## config.mk

```make
export PLATFORM = asap7
export DESIGN_NAME = mem_access_ctrl
export DESIGN_NICKNAME = d
export VERILOG_FILES = /design/src/rtl/mem_access_pkg.sv /design/src/rtl/mem_resp_slot.sv /design/src/rtl/mem_access_ctrl.sv
export SDC_FILE = /design/constraint.sdc
export NUM_CORES = 1
export LEC_CHECK = 0
export BUFFER_PORTS_ARGS = -buffer_cell BUFx3_ASAP7_75t_R
export CAP_MARGIN = 20
export CORE_UTILIZATION = 38
export CORNER = TC
export CTS_CLUSTER_SIZE = 28
export DETAILED_ROUTE_END_ITERATION = 7
export PLACE_DENSITY_LB_ADDON = 0.25
export SETUP_SLACK_MARGIN = 20.0
export SLEW_MARGIN = 15
export SYNTH_ARGS = -nofsm -noshare
export SYNTH_HDL_FRONTEND = slang
export SYNTH_SLANG_ARGS = --single-unit
```

## constraint.sdc

```tcl
# times in ps, capacitances in fF
create_clock -name clock -period 240 [get_ports clock]
set_input_delay 12 -clock clock [delete_from_list [all_inputs] [get_ports clock]]
set_output_delay 12 -clock clock [all_outputs]
set_load 3 [all_outputs]
```

## src/rtl/mem_access_pkg.sv

```systemverilog
// Shared types and default widths for the load/store sequencer in front of the data memory.
package mem_access_pkg;

  localparam int unsigned ADDR_W_DEF = 8;
  localparam int unsigned DATA_W_DEF = 8;
  localparam int unsigned TAG_W_DEF  = 3;
  localparam logic [7:0]  MEM_LIMIT_DEF = 8'hF0;

  typedef enum logic [2:0] {
    StIdle = 3'd0,
    StWr   = 3'd1,
    StRd   = 3'd2,
    StCap  = 3'd3,
    StResp = 3'd4
  } state_e;

endpackage

```

## src/rtl/mem_resp_slot.sv

```systemverilog
// One-entry valid/ready holding register for a load result (data plus destination tag).
module mem_resp_slot #(
  parameter int unsigned DataW = 8,
  parameter int unsigned TagW  = 3
) (
  input  logic             clk_i,
  input  logic             rst_i,
  input  logic             load_i,
  input  logic [DataW-1:0] data_i,
  input  logic [TagW-1:0]  tag_i,
  input  logic             ready_i,
  output logic             valid_o,
  output logic [DataW-1:0] data_o,
  output logic [TagW-1:0]  tag_o
);

  logic             valid_q, valid_d;
  logic [DataW-1:0] data_q, data_d;
  logic [TagW-1:0]  tag_q, tag_d;

  always_ff @(posedge clk_i) begin
    if (rst_i) begin
      valid_q <= 1'b0;
      data_q  <= '0;
      tag_q   <= '0;
    end else begin
      valid_q <= valid_d;
      data_q  <= data_d;
      tag_q   <= tag_d;
    end
  end

  always_comb begin
    valid_d = valid_q;
    data_d  = data_q;
    tag_d   = tag_q;
    if (load_i) begin
      valid_d = 1'b1;
      data_d  = data_i;
      tag_d   = tag_i;
    end else if (ready_i) begin
      valid_d = 1'b0;
    end
  end

  assign valid_o = valid_q;
  assign data_o  = data_q;
  assign tag_o   = tag_q;

endmodule

```

## src/rtl/mem_access_ctrl.sv

```systemverilog
// Load/store sequencer driving the byte-wide data memory's Rm/Wm strobes, one request in flight.
// Optional MEM_ACC_BOUNDS_EN: requests at or above MEM_LIMIT are rejected with a one-cycle fault.
module mem_access_ctrl
  import mem_access_pkg::*;
#(
  parameter int unsigned ADDR_W = mem_access_pkg::ADDR_W_DEF,
  parameter int unsigned DATA_W = mem_access_pkg::DATA_W_DEF,
  parameter int unsigned TAG_W  = mem_access_pkg::TAG_W_DEF
`ifdef MEM_ACC_BOUNDS_EN
  ,
  parameter logic [ADDR_W-1:0] MEM_LIMIT = ADDR_W'(mem_access_pkg::MEM_LIMIT_DEF)
`endif
) (
  input  logic              clock,
  input  logic              reset,
  input  logic              req_valid,
  output logic              req_ready,
  input  logic              req_we,
  input  logic [ADDR_W-1:0] req_addr,
  input  logic [DATA_W-1:0] req_wdata,
  input  logic [TAG_W-1:0]  req_rd,
  output logic              wb_valid,
  input  logic              wb_ready,
  output logic [DATA_W-1:0] wb_data,
  output logic [TAG_W-1:0]  wb_rd,
  output logic              st_done,
  output logic              fault,
  output logic              mem_rm,
  output logic              mem_wm,
  output logic [ADDR_W-1:0] mem_addr,
  output logic [DATA_W-1:0] mem_wdata,
  input  logic [DATA_W-1:0] mem_rdata
);

  state_e            state_q, state_d;
  logic [ADDR_W-1:0] addr_q, addr_d;
  logic [DATA_W-1:0] wdata_q, wdata_d;
  logic [TAG_W-1:0]  rd_q, rd_d;
  logic              st_done_q, st_done_d;
  logic              fault_q, fault_d;
  logic              accept, reject, cap_load;

`ifdef MEM_ACC_BOUNDS_EN
  assign reject = (req_addr >= MEM_LIMIT);
`else
  assign reject = 1'b0;
`endif

  assign accept = req_valid && req_ready;

  always_ff @(posedge clock) begin
    if (reset) begin
      state_q   <= StIdle;
      addr_q    <= '0;
      wdata_q   <= '0;
      rd_q      <= '0;
      st_done_q <= 1'b0;
      fault_q   <= 1'b0;
    end else begin
      state_q   <= state_d;
      addr_q    <= addr_d;
      wdata_q   <= wdata_d;
      rd_q      <= rd_d;
      st_done_q <= st_done_d;
      fault_q   <= fault_d;
    end
  end

  always_comb begin
    state_d = state_q;
    unique case (state_q)
      StIdle: begin
        if (accept && !reject) state_d = req_we ? StWr : StRd;
      end
      StWr:    state_d = StIdle;
      StRd:    state_d = StCap;
      StCap:   state_d = StResp;
      StResp: begin
        if (wb_ready) state_d = StIdle;
      end
      default: state_d = StIdle;
    endcase
  end

  // A rejected request leaves the latches (and thus the memory bus) untouched.
  always_comb begin
    addr_d  = addr_q;
    wdata_d = wdata_q;
    rd_d    = rd_q;
    if (accept && !reject) begin
      addr_d  = req_addr;
      wdata_d = req_wdata;
      rd_d    = req_rd;
    end
    st_done_d = (state_q == StWr);
    fault_d   = accept && reject;
  end

  always_comb begin
    req_ready = (state_q == StIdle);
    mem_wm    = (state_q == StWr);
    mem_rm    = (state_q == StRd);
    cap_load  = (state_q == StCap);
  end

  assign mem_addr  = addr_q;
  assign mem_wdata = wdata_q;
  assign st_done   = st_done_q;
  assign fault     = fault_q;

  // Memory output registered on the RD edge is stable during CAP.
  mem_resp_slot #(
    .DataW (DATA_W),
    .TagW  (TAG_W)
  ) u_resp_slot (
    .clk_i   (clock),
    .rst_i   (reset),
    .load_i  (cap_load),
    .data_i  (mem_rdata),
    .tag_i   (rd_q),
    .ready_i (wb_ready),
    .valid_o (wb_valid),
    .data_o  (wb_data),
    .tag_o   (wb_rd)
  );

endmodule

```

# Word-level counts from Yosys, hierarchy flattened
# Cells that the tools add are included.
[totals]
regBits = 35
latchBits = 0
mem_bits_rw = 0
mem_bits_ro = 0
input_bits = 32
memories = 0
[op_classes]
add_sub_neg = 0
multipliers = 0
div_mod_pow = 0
order_cmp = 0
n_eq_ne = 6
shifts = 0
n_mux = 6
bitwise = 0
reduce_logical = 4
[ops]
columns = ["op", "count"]
rows = [
  ["$pmux W3 S4", 1],
  ["$eq A3 B2 Y1 const B", 2],
  ["$mux W3", 2],
  ["$eq A3 B1 Y1 const B", 1],
  ["$eq A3 B3 Y1 const B", 1],
  ["$logic_not A3 Y1", 1],
  ["$mux W1", 2],
  ["$mux W2", 1],
  ["$ne A2 B1 Y1 const B", 1],
  ["$ne A2 B2 Y1 const B", 1],
  ["$reduce_and A2 Y1", 1],
  ["$reduce_bool A2 Y1", 1],
  ["$logic_and A1 B1 Y1", 1],
]

# Logic depth before layout (Yosys ltp)
[logic_depth]
depth_word = 4
depth_mapped = 6

# By module
# A second synthesis with hierarchy kept.
[hier_totals]
hier_cells = 171
area_unflattened_um2 = 21.885
[modules_own_cells]
columns = ["mod", "n_inst", "cells_per_inst", "area_each_um2"]
rows = [
  ["mem_access_ctrl", 1, 108, 14.201],
  ["mem_resp_slot", 1, 63, 7.684],
]

# Worst setup path after synthesis
# OpenSTA, ideal clock, no wires.
[synth_timing]
kind = "register to register"
from = "reg state_q[2]"
to = "reg wdata_q[0] (netlist: mem_wdata[0])"
setup_ps = 20.1
arrival_time_ps = 192.5
required_ps = 219.9
slack_ps = 27.4
path_stages_with_launch = 6
path_buffers = 2
cell_sequence = "DFFHQNx1 -> AND4x1 -> BUFx6f -> BUFx12f -> OR2x2 -> OA211x2"
[synth_via]
elab_chain_cells = 2
[synth_rtl]
columns = ["item", "line_no", "rtl"]
rows = [
  ["start, declared", "mem_access_ctrl.sv:35", "state_e state_q, state_d;"],
  ["start signal, assigned", "mem_access_ctrl.sv:53", "state_q <= StIdle;"],
  ["start signal, assigned", "mem_access_ctrl.sv:60", "state_q <= state_d;"],
  ["$logic_not A3 Y1", "mem_access_ctrl.sv:100", "req_ready = (state_q == StIdle);"],
  ["$logic_and A1 B1 Y1", "mem_access_ctrl.sv:49", "assign accept = req_valid && req_ready;"],
  ["end signal, assigned", "mem_access_ctrl.sv:62", "wdata_q <= wdata_d;"],
  ["end, declared", "mem_access_ctrl.sv:37", "logic [DATA_W-1:0] wdata_q, wdata_d;"],
]
# No other way between the ends.
# A chain may end at the register's enable or synchronous reset.

# Worst setup path after layout
[layout_timing]
from = "reg state_q[2]"
to = "reg wdata_q[1] (netlist: mem_wdata[1])"
# Same word-level chain as after synthesis.

==> results.txt <==
- In the final timing run, aggregate negative setup slack is 0 ps.
- The initialized floorplan defines 27 standard-cell rows.
* Setup repair after global routing missed its margin: yes
* Clock slew at the register clock pins of the worst setup and hold paths: 32 ps
- Derived from the worst setup path, the maximum achievable clock frequency is 4.67 GHz.
- Mean area per synthesized cell: 0.130 um^2
- Complex-gate fraction of the synthesized area: 18.3%
- Total clock buffers created by CTS: 5
- Clock latency at the later pin of the worst-skew pair: 50 ps
* Endpoint of the worst hold-timing path: mem_addr[2]
* Count of vias placed by the detailed router: 1679
- In the global route stage, overall resource usage came out at 6.33%.
- The worst register-to-register path has a depth of 4.
- STA classifies the critical path endpoint as a flip-flop.
* Transition time at the pin with the least slew margin: 86.8 ps
- Sinks on Clock Net: 35
- Synthesis instantiated 19 different standard cells from the library.
- Summed over all layers, the routed wires come to 447 um.
- After synthesis, the largest family of logic cells by area is simple AND/OR/NAND/NOR gates.
* Critical Setup Path Class: flip-flop to flip-flop
* Syn. warnings: 1
- Critical-path cell list: AND4x1 > BUFx3 > OR2x2 > OA211x2
* Global-route wire length before repair: 718 um
- After detailed routing, the number of remaining DRC violations is 0.
- Before antenna repair, the detailed router went through 2 iterations.
- Fill cells: 306
* Basic-gate share of the synthesized area counting and, or, nand and nor cells: 19.3%
- Htree depth: 2
- Total power consumption of the routed design: 0.394 mW
- The number of hold violations in the final report came to 0.
- Width of the die: 9.45 um
- In the final layout, the share of cells above drive strength 1 is 62.6%.
- HPWL reported at the end of detailed placement: 310 um
- The startpoint identified for the worst register-to-register timing path is state_q[2].
- Vias in the first global route: 1760
- In this design, the stage delay of the slowest critical-path cell is 77 ps.
- The worst path uses 89.3% of the clock period.
* Worst IR drop on VDD: 0.00304 V
- Number of nets in the finished design: 289
- Routed Antenna Nets: 0
* Worst Path Arrival: 253 ps
- Hold path cells: 3
- Among all flip-flop cells after synthesis, the most frequent one is DFFHQNx1_ASAP7_75t_R.
* Slew margin rel.: 72.9%
- Among all cell types in the netlist, the one instantiated most often is INVx1_ASAP7_75t_R.
* Layout area overhead: 44.6%
- OpenSTA, run right after detailed placement, puts the worst setup slack at 22.1 ps.
- TritonCTS built the clock tree.
* 1st-iter DRT viols: 9
- After floorplanning, the core was sized to cover 53.9 um^2.
* Area share of fa/ha/maj cells after synthesis: 0%
- Across the run, the number of max-cap violations was 0.
* Antenna cell count: 0
- Ranking of synthesized cells by area: DFFHQNx1_ASAP7_75t_R (48%), OA211x2_ASAP7_75t_R (16%), INVx1_ASAP7_75t_R (7.9%), OR2x2_ASAP7_75t_R (7.5%), OR4x1_ASAP7_75t_R (5.3%)
* Mapped Cells: 162
- Effective utilization at floorplan: 39.1%
- Fraction of the yosys area taken by sequential cells: 48.4%
* Most used standard cells in the synthesized netlist: INVx1_ASAP7_75t_R (38), DFFHQNx1_ASAP7_75t_R (35), OA211x2_ASAP7_75t_R (29)
- Total of buffers placed on input and output ports: 63
- Final Setup Violations: 0
- Crit path setup slack, layout: 25.7 ps
- Routed vias/inst: 5.40
- Counting every net in the synthesized netlist gives 194.
* Synth Register Bits: 35
- Slowest library cell on the worst path: DFFHQNx2_ASAP7_75t_R
- Hold Crit Start: req_addr[2]
- In this run the clock root is driven by a BUFx2_ASAP7_75t_R.
- Endpoint required time on the critical path: 278 ps
- On the final layout, the worst clock skew is 4.29 ps.
- Final estimated routing congestion in global placement: 0.495
* Result of the run: completed
- For this design the ratio of total power to cell area is 12900 mW/mm^2.
* DIE HEIGHT: 9.45 um
- Pins Over Slew Limit: 0
- The placed instances occupy a cell area of 27.5 um^2.
- In the final layout, the multi-input gates occupy 7.93 um^2.
* Maximum number of pins on one net before global-route repair: 20
- Largest driver fanout on the critical path: 19
- Kind of start point of the critical path: flip-flop
- Final critical delay including setup and external delays: 214 ps
- The die covers 89.2 um^2.
* Area share of the leading cell type in the synthesized netlist: 48.4%
- During I/O placement, the number of pins put on the boundary was 65.
- The biggest area contributor in the post-synthesis netlist is DFFHQNx1_ASAP7_75t_R.
- The cell area that synthesis handed to floorplanning was 21.1 um^2.
- Post-synthesis xor/xnor area fraction: 0%
- Summed over all cells, the static leakage comes to 29.3 nW.
* Sequential cell area: 10.2 um^2
* Flop-to-flop setup slack: 26 ps
- Fraction of registers with async set or reset after synthesis: 0%
- The finished cells cover 30.5 um^2.
- The clock passes through at most 2 buffers.
- The min-delay analysis places its worst path in the category input pin to flip-flop.
- RR Endpoint: mem_wdata[1]
* WL per Instance: 1.44 um
- For this run the aggregate overflow at the end of global routing stands at 0.
per-stage QoR:
stage	util (%)	hold slack [ps]	std cells
final	56.5	3.32	311
after CTS	55.9	1.78	307
after global routing	56.5	0.109	311
after floorplan	-	28.4	162
after detailed placement	50.9	45.6	273
after global placement	50.9	45.3	273
layout make-up:
cell class                      instances  share of cell area [%]
Clock buffer                            7                    2.25
Inverter                               38                    5.46
Multi-Input combinational cell         76                    26.0
Sequential cell                        35                    33.6
Tap cell                               54                    5.17
Tie cell                                1                   0.144
Timing Repair Buffer                  100                    27.4
routing by layer:
| metal | wire (um) | global-route usage [%] | part of all wire (%) | vias to the layer above |
|---|---|---|---|---|
| M7 | 0 | 0 | 0 | - |
| M6 | 0 | 0 | 0 | 2 |
| M5 | 41 | 4.01 | 9.2 | 2 |
| M4 | 28 | 2.73 | 6.3 | 47 |
| M3 | 207 | 12.3 | 46 | 85 |
| M2 | 168 | 12.0 | 38 | 823 |
| M1 | - | - | - | 720 |
registers in the layout (all words and copies together), names as in the netlist:
register	flops
u_resp_slot.data_o	8
u_resp_slot.tag_o	3
state_q	3
rd_q	3
u_resp_slot.valid_o	1
mem_addr	8
mem_wdata	8
st_done	1
placed cells by master (no fill, tap or decap):
| master | count |
|---|---|
| AND3x4_ASAP7_75t_R | 1 |
| AND2x2_ASAP7_75t_R | 1 |
| BUFx3_ASAP7_75t_R | 72 |
| TIELOx1_ASAP7_75t_R | 1 |
| AO21x2_ASAP7_75t_R | 1 |
| AND3x1_ASAP7_75t_R | 4 |
| OA211x2_ASAP7_75t_R | 29 |
| OA21x2_ASAP7_75t_R | 2 |
| DFFHQNx2_ASAP7_75t_R | 1 |
| OR2x2_ASAP7_75t_R | 18 |
| BUFx4f_ASAP7_75t_R | 1 |
| BUFx2_ASAP7_75t_R | 33 |
| OR4x1_ASAP7_75t_R | 11 |
| AND4x1_ASAP7_75t_R | 4 |
| BUFx10_ASAP7_75t_R | 1 |
| AO21x1_ASAP7_75t_R | 2 |
| NOR2x1_ASAP7_75t_R | 2 |
| INVx1_ASAP7_75t_R | 38 |
| NAND2x2_ASAP7_75t_R | 1 |
| DFFHQNx1_ASAP7_75t_R | 34 |
report_power, final:
part / internal (mW) / switching [mW] / total, mW
Clock: 0.0462 / 0.0547 / 0.101
Combinational: 0.0586 / 0.0434 / 0.102
Sequential: 0.188 / 0.00384 / 0.191
how the worst max path moves through the flow:
| stage | depth (start not counted) | from | endpoint |
|---|---|---|---|
| floorplan | 5 | state_q[2] | mem_wdata[0] |
| global placement | 4 | state_q[2] | rd_q[0] |
| detailed placement | 4 | state_q[2] | mem_wdata[1] |
| CTS | 3 | state_q[1] | mem_wm |
| global route | 3 | state_q[1] | mem_wm |
| finish | 4 | state_q[2] | mem_wdata[1] |
timing repair:
| action | CTS | global route |
|---|---|---|
| setup buffers | 2 | 1 |
| resized for setup | 1 | 0 |
| endpoints found under the hold margin | 23 | 3 |
| setup endpoints to repair | 3 | 1 |
| hold buffers | 25 | 3 |
| cloned | 0 | 0 |
critical path, delay by kind of cell, from the launching register on:
kind                   cells  cell delay (ps)
buffers and inverters      1               33
flip-flops                 1               77
AND/OR/NAND/NOR            2               63
AO/OA/AOI/OAI              1               26
kinds of logic (layout without fill, tap and decap cells):
logic type             count (synthesis)  in the layout
buffers and inverters                 50            145
and+or+nand+nor                       42             42
DFF                                   35             35
AOI/OAI and AO/OA                     34             34
other                                  1              1
No activity file was read; power rests on OpenSTA's default activity.
